--- src/rtl/rebal_pkg.sv ---
// Shared types, FSM state encoding and 16-bit saturation for the portfolio rebalancer.
// Latency: none (types and pure functions only).
// Backpressure: not applicable.
package rebal_pkg;

    localparam int DOLLARS_W = 24;

    typedef logic signed [15:0]          price_t;
    typedef logic signed [15:0]          weight_t;
    typedef logic signed [15:0]          qty_t;
    typedef logic signed [DOLLARS_W-1:0] dollars_t;

    typedef enum logic [2:0] {
        IDLE,
        MUL,
        DIV,
        EMIT,
        FIN
    } rebal_state_t;

    localparam qty_t QTY_MAX = 16'sh7fff;
    localparam qty_t QTY_MIN = 16'sh8000;

    function automatic qty_t sat16(input logic signed [31:0] v);
        if (v > 32'(QTY_MAX)) begin
            return QTY_MAX;
        end else if (v < 32'(QTY_MIN)) begin
            return QTY_MIN;
        end
        return qty_t'(v[15:0]);
    endfunction

endpackage

--- src/rtl/serial_divider.sv ---
// Unsigned restoring divider, one quotient bit per cycle; the start cycle performs the first step.
// Latency: done pulses DIVIDEND_W cycles after the start cycle, quotient held until the next start.
// Backpressure: none; the caller must consume the quotient before restarting.
module serial_divider #(
    parameter int DIVIDEND_W = 24,
    parameter int DIVISOR_W  = 16
) (
    input  logic                  clk,
    input  logic                  rst_n,
    input  logic                  start,
    input  logic [DIVIDEND_W-1:0] dividend,
    input  logic [DIVISOR_W-1:0]  divisor,
    output logic [DIVIDEND_W-1:0] quotient,
    output logic                  done
);

    localparam int CNT_W = $clog2(DIVIDEND_W + 1);

    logic [DIVISOR_W-1:0]  rem_q, div_q, src_rem, src_div, nxt_rem;
    logic [DIVIDEND_W-1:0] quo_q, src_quo;
    logic [CNT_W-1:0]      cnt_q;
    logic [DIVISOR_W:0]    shifted, trial;

    // The partial remainder stays below the divisor, so it never needs the extra bit.
    always_comb begin
        src_rem = start ? '0 : rem_q;
        src_quo = start ? dividend : quo_q;
        src_div = start ? divisor : div_q;
        shifted = {src_rem, src_quo[DIVIDEND_W-1]};
        trial   = shifted - {1'b0, src_div};
        nxt_rem = trial[DIVISOR_W] ? shifted[DIVISOR_W-1:0] : trial[DIVISOR_W-1:0];
    end

    always_ff @(posedge clk) begin
        if (!rst_n) begin
            rem_q <= '0;
            quo_q <= '0;
            div_q <= '0;
            cnt_q <= '0;
            done  <= 1'b0;
        end else if (start || cnt_q != '0) begin
            rem_q <= nxt_rem;
            div_q <= src_div;
            quo_q <= {src_quo[DIVIDEND_W-2:0], ~trial[DIVISOR_W]};
            cnt_q <= start ? CNT_W'(DIVIDEND_W - 1) : cnt_q - CNT_W'(1);
            done  <= start ? (DIVIDEND_W == 1) : (cnt_q == CNT_W'(1));
        end else begin
            done <= 1'b0;
        end
    end

    assign quotient = quo_q;

endmodule

--- src/rtl/portfolio_rebalancer.sv ---
// Turns Q1.14 target weights, prices and capital into per-stock share orders; optional REBAL_DEADBAND_EN.
// Latency: DIV_BITS+2 cycles per stock without backpressure; done one cycle after the last handshake.
// Backpressure: order_valid/idx/qty hold in EMIT until order_ready; start is ignored while busy.
module portfolio_rebalancer
    import rebal_pkg::*;
#(
    parameter int N_STOCKS = 3,
    parameter int W_FRAC   = 14,
`ifdef REBAL_DEADBAND_EN
    parameter int DEADBAND = 2,
`endif
    parameter int DIV_BITS = DOLLARS_W
) (
    input  logic                          clk,
    input  logic                          rst_n,
    input  logic                          start,
    input  logic [N_STOCKS-1:0][15:0]     weights,
    input  logic [N_STOCKS-1:0][15:0]     prices,
    input  logic [15:0]                   capital,
    output logic                          busy,
    output logic                          order_valid,
    input  logic                          order_ready,
    output logic [$clog2(N_STOCKS)-1:0]   order_idx,
    output logic [15:0]                   order_qty,
    output logic [N_STOCKS-1:0][15:0]     holdings,
    output logic                          done,
    output logic                          err
);

    localparam int IDX_W = $clog2(N_STOCKS);
    localparam logic signed [32:0] D_MAX = (33'sd1 <<< (DIV_BITS - 1)) - 33'sd1;
    localparam logic signed [32:0] D_MIN = -(33'sd1 <<< (DIV_BITS - 1));

    rebal_state_t                state_q, state_d;
    logic [IDX_W-1:0]            idx_q;
    logic [15:0]                 cap_q;
    logic [N_STOCKS-1:0][15:0]   w_q, p_q;
    qty_t                        target_q;
    logic                        neg_q;

    weight_t                     w_cur;
    price_t                      price_cur;
    qty_t                        hold_cur, qty;
    logic signed [32:0]          prod, prod_sh;
    logic signed [DIV_BITS-1:0]  dollars;
    logic [DIV_BITS-1:0]         dollars_mag, div_quo;
    logic signed [31:0]          quo_signed;
    logic                        div_start, div_done;
    logic                        fire, skip, last;

    always_comb begin
        w_cur     = w_q[idx_q];
        price_cur = p_q[idx_q];
        hold_cur  = holdings[idx_q];
        prod      = 33'($signed({1'b0, cap_q})) * 33'(w_cur);
        prod_sh   = prod >>> W_FRAC;
        if (prod_sh > D_MAX) begin
            dollars = D_MAX[DIV_BITS-1:0];
        end else if (prod_sh < D_MIN) begin
            dollars = D_MIN[DIV_BITS-1:0];
        end else begin
            dollars = prod_sh[DIV_BITS-1:0];
        end
        dollars_mag = dollars[DIV_BITS-1] ? -dollars : dollars;
        quo_signed  = neg_q ? -32'(div_quo) : 32'(div_quo);
        qty         = sat16(32'(target_q) - 32'(hold_cur));
        last        = (idx_q == IDX_W'(N_STOCKS - 1));
    end

    serial_divider #(
        .DIVIDEND_W (DIV_BITS),
        .DIVISOR_W  (16)
    ) u_div (
        .clk      (clk),
        .rst_n    (rst_n),
        .start    (div_start),
        .dividend (dollars_mag),
        .divisor  (p_q[idx_q]),
        .quotient (div_quo),
        .done     (div_done)
    );

    always_comb begin
        state_d     = state_q;
        div_start   = 1'b0;
        order_valid = 1'b0;
        skip        = 1'b0;
        case (state_q)
            IDLE: if (start) state_d = MUL;
            MUL: begin
                if (price_cur <= 16'sd0) begin
                    state_d = EMIT;
                end else begin
                    div_start = 1'b1;
                    state_d   = DIV;
                end
            end
            DIV: if (div_done) state_d = EMIT;
            EMIT: begin
`ifdef REBAL_DEADBAND_EN
                skip = ((qty < 0) ? -32'(qty) : 32'(qty)) < DEADBAND;
`endif
                order_valid = !skip;
                if (skip || order_ready) state_d = last ? FIN : MUL;
            end
            FIN:     state_d = IDLE;
            default: state_d = IDLE;
        endcase
    end

    assign fire      = order_valid && order_ready;
    assign busy      = (state_q == MUL) || (state_q == DIV) || (state_q == EMIT);
    assign done      = (state_q == FIN);
    assign order_idx = idx_q;
    assign order_qty = (state_q == EMIT) ? qty : '0;

    always_ff @(posedge clk) begin
        if (!rst_n) begin
            state_q  <= IDLE;
            idx_q    <= '0;
            cap_q    <= '0;
            w_q      <= '0;
            p_q      <= '0;
            target_q <= '0;
            neg_q    <= 1'b0;
            holdings <= '0;
            err      <= 1'b0;
        end else begin
            state_q <= state_d;
            case (state_q)
                IDLE: begin
                    if (start) begin
                        cap_q <= capital;
                        w_q   <= weights;
                        p_q   <= prices;
                        idx_q <= '0;
                    end
                end
                MUL: begin
                    neg_q <= dollars[DIV_BITS-1];
                    // A non-positive price cannot be divided; liquidate the position instead.
                    if (price_cur <= 16'sd0) begin
                        err      <= 1'b1;
                        target_q <= '0;
                    end
                end
                DIV: if (div_done) target_q <= sat16(quo_signed);
                EMIT: begin
                    if (fire) holdings[idx_q] <= target_q;
                    if ((fire || skip) && !last) idx_q <= idx_q + IDX_W'(1);
                end
                default: ;
            endcase
        end
    end

endmodule

--- config.mk ---
export PLATFORM = asap7
export DESIGN_NAME = portfolio_rebalancer
export DESIGN_NICKNAME = d
export VERILOG_FILES = /design/src/rtl/rebal_pkg.sv /design/src/rtl/serial_divider.sv /design/src/rtl/portfolio_rebalancer.sv
export SDC_FILE = /design/constraint.sdc
export NUM_CORES = 1
export LEC_CHECK = 0
export ABC_AREA = 1
export BUFFER_PORTS_ARGS = -buffer_cell BUFx4_ASAP7_75t_R
export CORE_ASPECT_RATIO = 1.75
export CORE_MARGIN = 1.2
export CORE_UTILIZATION = 42
export CORNER = TC
export CTS_CLUSTER_DIAMETER = 15
export CTS_CLUSTER_SIZE = 40
export DETAILED_ROUTE_END_ITERATION = 10
export PLACE_DENSITY = 0.67
export SLEW_MARGIN = 20
export SYNTH_ARGS = -nofsm -noshare
export SYNTH_HDL_FRONTEND = slang
export SYNTH_SLANG_ARGS = --single-unit
--- constraint.sdc ---
# times in ps, capacitances in fF
create_clock -name clk -period 3420 [get_ports clk]
set_input_delay 513 -clock clk [delete_from_list [all_inputs] [get_ports clk]]
set_output_delay 513 -clock clk [all_outputs]
set_load 0.5 [all_outputs]
# Word level (Yosys, flattened, before mapping)
# Cells that the tools add are included.
totals:
  reg_bits: 245
  input_bits: 116
  wordCells: 115
  out_inout_bits: 70
classes:
  bitwise_logic: 3
  muxes: 47
  mul: 1
  add_sub_neg: 6
  order_cmp: 9
  reduce_logical: 18
  n_eq_ne: 11
op_table:
  columns: ["operator", "count"]
  rows:
  - ["16-bit 2-to-1 mux", 16]
  - ["16-bit binary-select mux with 2-bit select", 3]
  - ["24-bit 2-to-1 mux", 4]
  - ["48-bit bitwise mux", 1]
  - ["17-bit by 16-bit multiplier with 33-bit output", 1]
  - ["16-bit demux with 2-bit select", 1]
  - ["32-bit by 16-bit greater-than comparator with 1-bit output, second input constant", 1]
  - ["32-bit by 16-bit less-than comparator with 1-bit output, second input constant", 1]
  - ["32-bit 2-to-1 mux", 1]
  - ["24-bit negation with 32-bit output", 1]
  - ["16-bit one-hot mux with 2 select lines", 1]
  - ["19-bit by 24-bit greater-than comparator with 1-bit output, second input constant", 1]
  - ["19-bit by 24-bit less-than comparator with 1-bit output, second input constant", 1]
  - ["24-bit negation", 1]
  - ["17-bit by 16-bit greater-than comparator with 1-bit output, second input constant", 1]
  - ["17-bit by 16-bit less-than comparator with 1-bit output, second input constant", 1]
  - ["16-bit by 16-bit subtractor with 17-bit output", 1]
  - ["17-bit by 16-bit subtractor with 17-bit output", 1]
  - ["16-bit by 1-bit <= comparator with 1-bit output, second input constant", 1]
  - ["3-bit 2-to-1 mux", 4]
  - ["3-bit one-hot mux with 4 select lines", 1]
  - ["1-bit 2-to-1 mux", 11]
  - ["3-bit AND reduction", 3]
  - ["3-bit by 2-bit equality test with 1-bit output, second input constant", 2]
  - ["22 further kinds", 35]

# Longest topological paths before layout
# Gate-level depths: netlist of the first run.
logic_depth:
  word_depth: 11
  ltp_mapped: 39
  depth_no_buf: 35

# Hierarchy
# Synthesis of the first run repeated with hierarchy kept, for this count alone.
unflattened:
  cells_unflattened: 2890
  area_unflattened_um2: 332.963
by_module_without_submodules:
  columns: ["module", "cells_per_inst", "seq_area_each_um2", "instances", "area_each_um2"]
  rows:
  - ["portfolio_rebalancer", 2337, 53.363, 1, 267.470]
  - ["serial_divider", 553, 18.079, 1, 65.493]

# Worst setup path after synthesis of the first run
# OpenSTA, ideal clock, no wires.
synth_path:
  kind: "register to output"
  start: "register idx_q[0], in the netlist order_idx[0]"
  end: "output order_qty[10]"
  n_path_buf: 6
  arrival_time_ps: 942.2
  path_stages_with_launch: 38
  required_ps: 2907.0
  slack_ps: 1964.8
  path_cell_list: "DFFHQNx1 > BUFx12f > INVx11 > NAND2x2 > BUFx6f > BUFx2 > INVx1 > BUFx2 > AO22x1 > AO21x1 > AND2x2 > FAx1 > INVx1 > MAJx2 > OAI21x1 > AND2x2 > INVx1 > OA211x2 > [... 2 more ...] > INVx1 > FAx1 > MAJx2 > AOI21x1 > FAx1 > INVx1 > FAx1 > INVx1 > FAx1 > FAx1 > INVx1 > FAx1 > INVx1 > FAx1 > OR2x2 > BUFx2 > BUFx2 > AOI21x1"
synth_between:
  elab_chain_cells: 8
  elab_cells_between_ends: 10
  cone_classes: "add/sub: 1; order compare: 2; mux: 7"
synth_rtl:
  columns: ["element", "line_no", "rtl"]
  rows:
  - ["start, declared", "portfolio_rebalancer.sv:35", "logic [IDX_W-1:0] idx_q;"]
  - ["start signal, assigned", "portfolio_rebalancer.sv:150", "if ((fire || skip) && !last) idx_q <= idx_q + IDX_W'(1);"]
  - ["16-bit binary-select mux with 2-bit select (*)", "portfolio_rebalancer.sv:54", "hold_cur = holdings[idx_q];"]
  - ["16-bit 2-to-1 mux (not written as such) (*)", "portfolio_rebalancer.sv:54", null]
  - ["16-bit by 16-bit subtractor with 17-bit output (*)", "portfolio_rebalancer.sv:66", "qty = sat16(32'(target_q) - 32'(hold_cur));"]
  - ["17-bit by 16-bit less-than comparator with 1-bit output", "rebal_pkg.sv:27", "end else if (v < 32'(QTY_MIN)) begin"]
  - ["1-bit 2-to-1 mux", "rebal_pkg.sv:27", null]
  - ["1-bit 2-to-1 mux", "rebal_pkg.sv:25", "if (v > 32'(QTY_MAX)) begin"]
  - ["16-bit 2-to-1 mux (*)", "rebal_pkg.sv:30", "return qty_t'(v[15:0]);"]
  - ["16-bit 2-to-1 mux (*)", "portfolio_rebalancer.sv:115", "assign order_qty = (state_q == EMIT) ? qty : '0;"]
  - ["end, declared", "portfolio_rebalancer.sv:24", "output logic [15:0] order_qty,"]
# Mark *: on every way between the ends. The rest lies on a longest branch, timed or not. The select of a mux whose other input is x is not followed.

# Worst setup path in the final report of the first run
layout_path:
  start: "register idx_q[0], in the netlist order_idx[0]"
  end: "output order_qty[3]"
# Same word-level chain as after synthesis.

==> impl_metrics.env, run 1 <==
export IMPL_synth_top_cell_area_share=0.2202
export IMPL_drc=0
export IMPL_synth_area_leader_cell="DFFHQNx1"
export IMPL_worst_pin_slew_ps=271.6
export IMPL_cpPeakStageDelay_ps=68
export IMPL_layout_nets=3130
export IMPL_die_x_um=23.41
export IMPL_path_common_cell="INVx1"
export IMPL_firstDrtPassIters=4
export IMPL_grt_setup_unrepaired="no"
export IMPL_grt_usage=0.09161
export IMPL_worst_ep_arrival_time_ps=1120
export IMPL_numCtsBuffers=10
export IMPL_core_um2=763.7
export IMPL_cp_start_kind="flop"
export IMPL_yosysMostFrequentCell="INVx1"
export IMPL_vias_per_cell=7.159
export IMPL_fin_crit_sh=0.4776
export IMPL_synthTopCellsByCount="424 x INVx1, 337 x NAND2x1, 291 x NOR2x1"
export IMPL_synth_area_leaders="DFFHQNx1 22%, FAx1 12%, NAND2x1 9.1%, NOR2x1 7.8%, AOI21x1 6.4%"
export IMPL_drt_wl_total_um=7065
export IMPL_drt_iter0_drc=506
export IMPL_peakVddDrop_mv=0.6985
export IMPL_cpMaxStageDelayCell="DFFHQNx1"
export IMPL_path_clk_slew_ps=25
export IMPL_period_minus_slack_ps=1633
export IMPL_skew_ps=10.00
export IMPL_diodes=0
export IMPL_cts_tree="built"
export IMPL_hold_ws_ps=52.23
export IMPL_grt_pass1_wl_um=11140
export IMPL_outcome="completed"
export IMPL_worstSetupPathType="flop to primary output"
export IMPL_grt_overflow=0
export IMPL_synthesis_nets=3071
export IMPL_hold_violations=0
export IMPL_cp_end_kind="primary output"
export IMPL_grt_max_degree=110
export IMPL_synthesis_area_um2=324.5
export IMPL_cts_setup_buffers=0
export IMPL_num_rows=135
export IMPL_antenna_left=0
export IMPL_postSynthAreaPerCell_um2=0.1176
export IMPL_final_fill_count=3864
export IMPL_cts_resized=0
export IMPL_maxSlewHeadroom=0.1513
export IMPL_holdPathStages=1
export IMPL_place_hpwl_um=5869
export IMPL_syn_to_final_growth_pct=6.093
export IMPL_io_buffers=185
export IMPL_post_route_util=0.4508
export IMPL_fmax_mhz=612.2
export IMPL_die_area_um2=917.1
export IMPL_p_leak_nw=304.8
export IMPL_grt_pass1_vias=21932
export IMPL_ys_ff_latch=245
export IMPL_cts_sinks=245
export IMPL_ctsHoldBuffers=0
export IMPL_cellPowerDensity_nw_per_um2=1733
export IMPL_io_pins=186
export IMPL_hp_class="flop to flop"
export IMPL_finalSetupViolCount=0
export IMPL_place_congestion=0.6306
export IMPL_die_h_um=39.17
export IMPL_insertion_delay_ps=85
export IMPL_cts_buffer_depth=3
export IMPL_ys_warn_count=1
export IMPL_r2r_cells=28
export IMPL_drv_slew=0
export IMPL_maxCapViolations=0
export IMPL_drive_gt1_frac=0.2680
export IMPL_seq_area_frac_synth=0.2202
export IMPL_clock_root_buffer="BUFx8"
export IMPL_vias=22130
export IMPL_cts_max_level=1
export IMPL_stdcell_count=3091
export IMPL_dominantRegCellSynth="DFFHQNx1"
export IMPL_power_w=0.0005968
export IMPL_dp_cells=3077
export IMPL_cp_max_fo=16
export IMPL_start_util=0.4249
export IMPL_ys_types=42
export IMPL_synth_cells=2760
export IMPL_required_ps=2907
export IMPL_post_drt_wl_per_cell_um=2.286
export IMPL_setup_tns_ps=0
export IMPL_ys_async_sr_fraction=0
[layer usage]
| layer | vias up | wire length [um] | global-route usage |
|---|---|---|---|
| M7 | - | 0 | 0 |
| M6 | 0 | 0 | 0 |
| M5 | 0 | 219 | 0.01843 |
| M4 | 154 | 436 | 0.01158 |
| M3 | 967 | 4175 | 0.2300 |
| M2 | 12546 | 2234 | 0.1751 |
| M1 | 8463 | - | - |
[registers in the layout (all words and copies together) (netlist names)]
| signal | count |
|---|---|
| err | 1 |
| neg_q | 1 |
| cap_q | 16 |
| order_idx | 2 |
| holdings | 48 |
| u_div.cnt_q | 5 |
| target_q | 16 |
| p_q | 48 |
| u_div.quotient | 24 |
| state_q | 3 |
| u_div.rem_q | 16 |
| u_div.done | 1 |
| w_q | 48 |
| u_div.div_q | 16 |
[power by group]
group / switching, W / leakage (nW) / internal [W]
clock: 0.0000290 / 5.53 / 0.0000203
combinational: 0.000233 / 245 / 0.000182
sequential: 0.0000193 / 54.8 / 0.000112
[cells in the final DEF, fill, tap and decap left out, drive strengths merged, types with 38 or more instances in the layout]
master | Yosys | routed
INV | 428 | 430
NAND2 | 343 | 343
NOR2 | 294 | 294
DFFHQN | 245 | 245
BUF | 149 | 207
FA | 195 | 195
AOI21 | 178 | 178
AO21 | 175 | 175
AND2 | 138 | 138
OA211 | 137 | 137
XOR2 | 122 | 122
OAI21 | 69 | 69
OA21 | 61 | 61
AND3 | 42 | 42
XNOR2 | 39 | 39
OR3 | 38 | 38
[path summary, 6_finish.rpt]
kind	startpoint	endpoint	slack, ps
worst max-delay path	order_idx[0]$_SDFFE_PN0P_	order_qty[3]	1787
worst min-delay path	holdings[17]$_SDFFE_PN0P_	holdings[17]$_SDFFE_PN0P_	52
worst max register to register	order_idx[1]$_SDFFE_PN0P_	u_div.quotient[17]$_SDFFE_PN0P_	2139
worst min register to register	holdings[17]$_SDFFE_PN0P_	holdings[17]$_SDFFE_PN0P_	52
[logic make-up after synthesis]
family	count (synthesis)	synth area share
simple gates	900	0.2516
compound gates	675	0.2282
buf+inv	577	0.09494
flops	245	0.2202
fa+ha+maj	202	0.1255
xor+xnor	161	0.07957
[per-stage QoR]
stage	area, um^2	worst slack [ps]
global placement	340.5	1870
CTS	344.3	1772
floorplan	324.5	1965
global route	344.3	1729
detailed placement	340.5	1868
finish	344.3	1787
[layout make-up]
| cell class | count | area, um^2 | share of cell area |
|---|---|---|---|
| multi-input combinational | 1938 | 222.3 | 0.6456 |
| sequential | 245 | 71.44 | 0.2075 |
| timing repair buffer | 196 | 19.96 | 0.05798 |
| inverter | 428 | 18.98 | 0.05514 |
| tap | 270 | 7.873 | 0.02287 |
| clock buffer | 11 | 3.091 | 0.008978 |
| clock inverter | 3 | 0.6707 | 0.001948 |
[critical path, delay by kind of cell (launching register included)]
| family | cells | cell delay [ps] |
|---|---|---|
| adders and majority gates | 10 | 278 |
| DFF | 1 | 68 |
| AOI/OAI and AO/OA | 9 | 228 |
| buffers and inverters | 12 | 322 |
| and+or+nand+nor | 4 | 132 |
(Power assumes the default switching activity.)
==> run 2, diff against run 1 <==
Settings changed: PLACE_DENSITY 0.67 to 0.69.
Clock period 3420 ps to 1390 ps, I/O delays scaled along.
==> run 2 against run 1 <==
  * Cell count rose by 0.16%
  * Critical endpoint unchanged
  * Count of clock-buffer cells in the layout did not move
  * Largest power group unchanged
  * Critical path type unchanged
  * Global-route usage rose by 0.057 points
==> impl_metrics.env, run 2 (same netlist as run 1, synthesis figures left out) <==
export IMPL_r2r_cells=29
export IMPL_final_fill_count=3728
export IMPL_numCtsBuffers=10
export IMPL_required_ps=1182
export IMPL_fin_crit_sh=0.9372
export IMPL_firstDrtPassIters=4
export IMPL_drive_gt1_frac=0.2703
export IMPL_cts_max_level=1
export IMPL_core_um2=763.7
export IMPL_hold_path_end="holdings[0]$_SDFFE_PN0P_"
export IMPL_grt_setup_unrepaired="no"
export IMPL_hp_class="flop to flop"
export IMPL_diodes=0
export IMPL_cp_start_kind="flop"
export IMPL_final_common_cell="INVx1"
export IMPL_path_clk_slew_ps=33
export IMPL_place_congestion=0.6562
export IMPL_die_area_um2=917.1
export IMPL_cts_buffer_depth=3
export IMPL_drc=0
export IMPL_drv_slew=0
export IMPL_cts_sinks=245
export IMPL_peakVddDrop_mv=1.633
export IMPL_final_cell_mix="423 x INVx1, 337 x NAND2x1, 291 x NOR2x1"
export IMPL_holdPathStages=1
export IMPL_regToRegSetupSlack_ps=157
export IMPL_dp_cells=3079
export IMPL_cp_max_fo=16
export IMPL_stdcell_count=3096
export IMPL_cellPowerDensity_nw_per_um2=4258
export IMPL_antenna_left=0
export IMPL_num_rows=135
export IMPL_fmax_mhz=767.7
export IMPL_insertion_delay_ps=87
export IMPL_maxCapViolations=0
export IMPL_multi_input_area_um2=222.3
export IMPL_post_drt_wl_per_cell_um=2.290
export IMPL_drt_wl_total_um=7089
export IMPL_reg2reg_from="order_idx[0]$_SDFFE_PN0P_"
export IMPL_cpMaxStageDelayCell="DFFHQNx2"
export IMPL_wl_m2_um=2205
export IMPL_worst_pin_slew_ps=257.2
export IMPL_grt_pass1_wl_um=11220
export IMPL_finalSetupViolCount=0
export IMPL_final_seq_area_um2=71.47
export IMPL_worstSetupPathType="flop to primary output"
export IMPL_io_buffers=185
export IMPL_syn_to_final_growth_pct=6.636
export IMPL_setup_slack_ps=87.33
export IMPL_ctsHoldBuffers=0
export IMPL_grt_pass1_vias=21731
export IMPL_vias=22290
export IMPL_p_leak_nw=307.5
export IMPL_hold_violations=0
export IMPL_m4_length_um=481
export IMPL_place_hpwl_um=5929
export IMPL_die_h_um=39.17
export IMPL_outcome="completed"
export IMPL_pre_cts_slack_ps=113.9
export IMPL_vias_per_cell=7.200
export IMPL_setup_tns_ps=0
export IMPL_cp_end_kind="primary output"
export IMPL_cpPeakStageDelay_ps=102
export IMPL_die_x_um=23.41
export IMPL_clock_root_buffer="BUFx8"
export IMPL_min_delay_start="holdings[0]$_SDFFE_PN0P_"
export IMPL_largest_registers="holdings x48, p_q x48, w_q x48"
export IMPL_io_pins=186
export IMPL_grt_overflow=0
export IMPL_period_minus_slack_ps=1303
export IMPL_grt_usage=0.09219
export IMPL_layout_nets=3135
export IMPL_cp_startpoint="order_idx[0]$_SDFFE_PN0P_"
export IMPL_worst_ep_arrival_time_ps=1094
export IMPL_start_util=0.4249
export IMPL_maxSlewHeadroom=0.1961
export IMPL_wl_m3_um=4174
export IMPL_path_common_cell="INVx1"
export IMPL_skew_ps=12.66
export IMPL_drt_iter0_drc=448
export IMPL_r2r_end="u_div.quotient[14]$_SDFFE_PN0P_"
export IMPL_grt_max_degree=136
export IMPL_cts_tree="built"
==> run 2: cell count changes in the layout (fill, tap and decap cells not counted), sizes merged <==
cell and change:
BUF +5, CKINVDC +2, INV -2
==> run 2: layout make-up <==
type / count / share of cell area
Multi-Input combinational cell: 1938 / 0.6423
Sequential cell: 245 / 0.2065
Timing Repair Buffer: 201 / 0.06147
Inverter: 428 / 0.05486
Tap cell: 270 / 0.02275
Clock buffer: 11 / 0.008932
Clock inverter: 3 / 0.003118
==> run 2: worst max-delay path: cells and delay by family (launching register included) <==
family | cells | cell delay [ps]
AND/OR/NAND/NOR | 4 | 131
flip-flops | 1 | 102
adder cells (fa/ha/maj) | 10 | 282
AO/OA/AOI/OAI | 9 | 212
buffers and inverters | 12 | 261
==> run 2: stage by stage <==
stage	instance area [um^2]	util	hold slack, ps	power (W)
after detailed placement	340.7	0.4462	53.14	0.001358
after floorplan	324.5	-	51.38	0.001276
after CTS	344.9	0.4516	53.02	0.001473
after global placement	340.7	0.4462	52.84	0.001346
after global routing	346.0	0.4531	53.54	0.001530
final	346.0	0.4531	53.03	0.001473
==> run 2: per-layer routing <==
layer	global-route usage	part of all wire
M7	0	0
M6	0	0
M5	0.01813	0.032
M4	0.01333	0.068
M3	0.2294	0.59
M2	0.1775	0.31
==> run 2: where the power goes <==
group	switching (W)	internal (W)	total (W)	leakage, nW
Clock	0.0000713	0.0000500	0.000121	5.51
Sequential	0.0000478	0.000277	0.000324	54.9
Combinational	0.000578	0.000450	0.00103	247
==> run 2: worst max-delay path by stage <==
stage,to,slack (ps),depth (start not counted)
after global placement,order_qty[3],120,34
after floorplan,order_qty[10],239,37
after detailed placement,order_qty[3],114,34
after global routing,order_qty[3],27,34
after CTS,order_qty[3],17,34
final,order_qty[3],87,35
==> run 2: timing repair <==
item / 4_1_cts / 5_1_grt
hold endpoints to repair: 0 / 0
setup endpoints to repair: 0 / 6
setup buffers: 0 / 0
resized for setup: 0 / 3
==> run 3, diff against run 2 <==
Settings changed: CORE_UTILIZATION 42 to 45, PLACE_DENSITY 0.69 to 0.73.
==> run 3 against run 2 <==
  * Register-to-register slack worse by 41 ps
  * Utilization up 2.8 points
  * Non-clock buffer count unchanged
  * Die area down 6.1%
  * Worst setup slack worse by 23 ps
  * Clock power about the same
  * Sequential cell count unchanged
  * Critical path depth unchanged
  * Cell count down 0.29%
  * Sequential share of layout area up 0.064 points
  * Via count down 0.33%
  * Maximum frequency down 1.7%
  * Critical endpoint unchanged
==> impl_metrics.env, run 3 (same netlist as run 1, synthesis figures left out) <==
export IMPL_outcome="completed"
export IMPL_m4_length_um=522
export IMPL_grt_pass1_wl_um=11090
export IMPL_min_delay_start="holdings[18]$_SDFFE_PN0P_"
export IMPL_clock_root_buffer="BUFx8"
export IMPL_largest_registers="holdings x48, p_q x48, w_q x48"
export IMPL_cts_tree="built"
export IMPL_drive_gt1_frac=0.2690
export IMPL_holdPathStages=1
export IMPL_path_clk_slew_ps=30
export IMPL_drt_wl_total_um=6979
export IMPL_die_h_um=37.92
export IMPL_grt_setup_unrepaired="no"
export IMPL_syn_to_final_growth_pct=6.263
export IMPL_worst_pin_slew_ps=206.8
export IMPL_final_cell_mix="423 x INVx1, 337 x NAND2x1, 291 x NOR2x1"
export IMPL_cp_max_fo=14
export IMPL_grt_usage=0.09764
export IMPL_place_congestion=0.6546
export IMPL_io_pins=186
export IMPL_cpMaxStageDelayCell="DFFHQNx1"
export IMPL_die_x_um=22.70
export IMPL_hold_ws_ps=52.31
export IMPL_firstDrtPassIters=4
export IMPL_grt_pass1_vias=22079
export IMPL_cts_sinks=245
export IMPL_grt_overflow=0
export IMPL_wl_m2_um=2112
export IMPL_drt_iter0_drc=471
export IMPL_peakVddDrop_mv=1.718
export IMPL_cts_setup_buffers=0
export IMPL_drv_slew=0
export IMPL_worst_ep_arrival_time_ps=1117
export IMPL_core_um2=716.2
export IMPL_pre_cts_slack_ps=127.2
export IMPL_required_ps=1182
export IMPL_final_fill_count=3605
export IMPL_p_leak_nw=306.3
export IMPL_cp_start_kind="flop"
export IMPL_die_area_um2=860.8
export IMPL_period_minus_slack_ps=1326
export IMPL_post_drt_wl_per_cell_um=2.261
export IMPL_setup_slack_ps=64.36
export IMPL_cts_resized=0
export IMPL_path_common_cell="INVx1"
export IMPL_fmax_mhz=754.4
export IMPL_antenna_left=0
export IMPL_cpPeakStageDelay_ps=112
export IMPL_vias=22217
export IMPL_post_dp_cell_area_um2=340.4
export IMPL_insertion_delay_ps=84
export IMPL_numCtsBuffers=10
export IMPL_num_rows=131
export IMPL_r2r_end="u_div.quotient[14]$_SDFFE_PN0P_"
export IMPL_hp_class="flop to flop"
export IMPL_final_common_cell="INVx1"
export IMPL_hold_path_end="holdings[18]$_SDFFE_PN0P_"
export IMPL_diodes=0
export IMPL_cellPowerDensity_nw_per_um2=4258
export IMPL_grt_max_degree=88
export IMPL_layout_nets=3135
export IMPL_fin_crit_sh=0.9537
export IMPL_start_util=0.4531
export IMPL_wl_m3_um=4112
export IMPL_vias_per_cell=7.197
export IMPL_cts_buffer_depth=3
export IMPL_finalSetupViolCount=0
export IMPL_r2r_cells=29
export IMPL_ctsHoldBuffers=0
export IMPL_skew_ps=9.992
export IMPL_final_area_um2=344.8
export IMPL_maxCapViolations=0
export IMPL_drc=0
export IMPL_setup_tns_ps=0
export IMPL_regToRegSetupSlack_ps=116
export IMPL_maxSlewHeadroom=0.3538
export IMPL_place_hpwl_um=5799
export IMPL_worstSetupPathType="flop to primary output"
export IMPL_cp_end_kind="primary output"
export IMPL_reg2reg_from="order_idx[1]$_SDFFE_PN0P_"
export IMPL_io_buffers=185
export IMPL_cts_max_level=1
export IMPL_hold_violations=0
==> run 3: area by class of cell <==
cell class / count / area [um^2] / share of cell area
Clock inverter: 2 / 0.6707 / 0.001945
Multi-Input combinational cell: 1938 / 222.3 / 0.6445
Inverter: 428 / 18.98 / 0.05505
Timing Repair Buffer: 201 / 20.75 / 0.06017
Tap cell: 262 / 7.640 / 0.02216
Clock buffer: 11 / 3.091 / 0.008964
Sequential cell: 245 / 71.44 / 0.2072
==> run 3: worst max path at each step <==
stage | start | end | slack [ps] | depth (start not counted)
4_1_cts | order_idx[0]$_SDFFE_PN0P_ | order_qty[3] | 63 | 35
3_5_place_dp | order_idx[1]$_SDFFE_PN0P_ | u_div.quotient[14]$_SDFFE_PN0P_ | 127 | 29
2_1_floorplan | order_idx[0]$_SDFFE_PN0P_ | order_qty[10] | 239 | 37
3_3_place_gp | order_idx[1]$_SDFFE_PN0P_ | u_div.quotient[14]$_SDFFE_PN0P_ | 144 | 29
6_report | order_idx[0]$_SDFFE_PN0P_ | order_qty[3] | 64 | 35
5_1_grt | order_idx[0]$_SDFFE_PN0P_ | order_qty[3] | 20 | 35
==> run 3: critical path: cells and delay by family (launching register included) <==
family / cells / cell delay (ps)
compound gates: 9 / 215
simple gates: 4 / 128
buf+inv: 12 / 292
fa+ha+maj: 10 / 278
flops: 1 / 112
==> run 3: report_power, final <==
part	internal [W]	switching (W)	total (W)
logic	0.000449	0.000576	0.00102
clock network	0.0000499	0.0000698	0.000120
registers	0.000277	0.0000471	0.000324
==> run 3: per-layer routing <==
| layer | global-route usage | share of wire | vias up |
|---|---|---|---|
| M7 | 0 | 0 | - |
| M6 | 0 | 0 | 0 |
| M5 | 0.02044 | 0.033 | 0 |
| M4 | 0.01565 | 0.075 | 161 |
| M3 | 0.2413 | 0.59 | 1152 |
| M2 | 0.1869 | 0.30 | 12433 |
| M1 | - | - | 8471 |
==> run 3: through the flow <==
| stage | total power (W) | util | cells |
|---|---|---|---|
| after global routing | 0.001527 | 0.4814 | 3087 |
| after detailed placement | 0.001357 | 0.4753 | 3072 |
| after CTS | 0.001470 | 0.4806 | 3085 |
| after floorplan | 0.001276 | - | 2760 |
| final | 0.001468 | 0.4814 | 3087 |
| after global placement | 0.001344 | 0.4753 | 3072 |
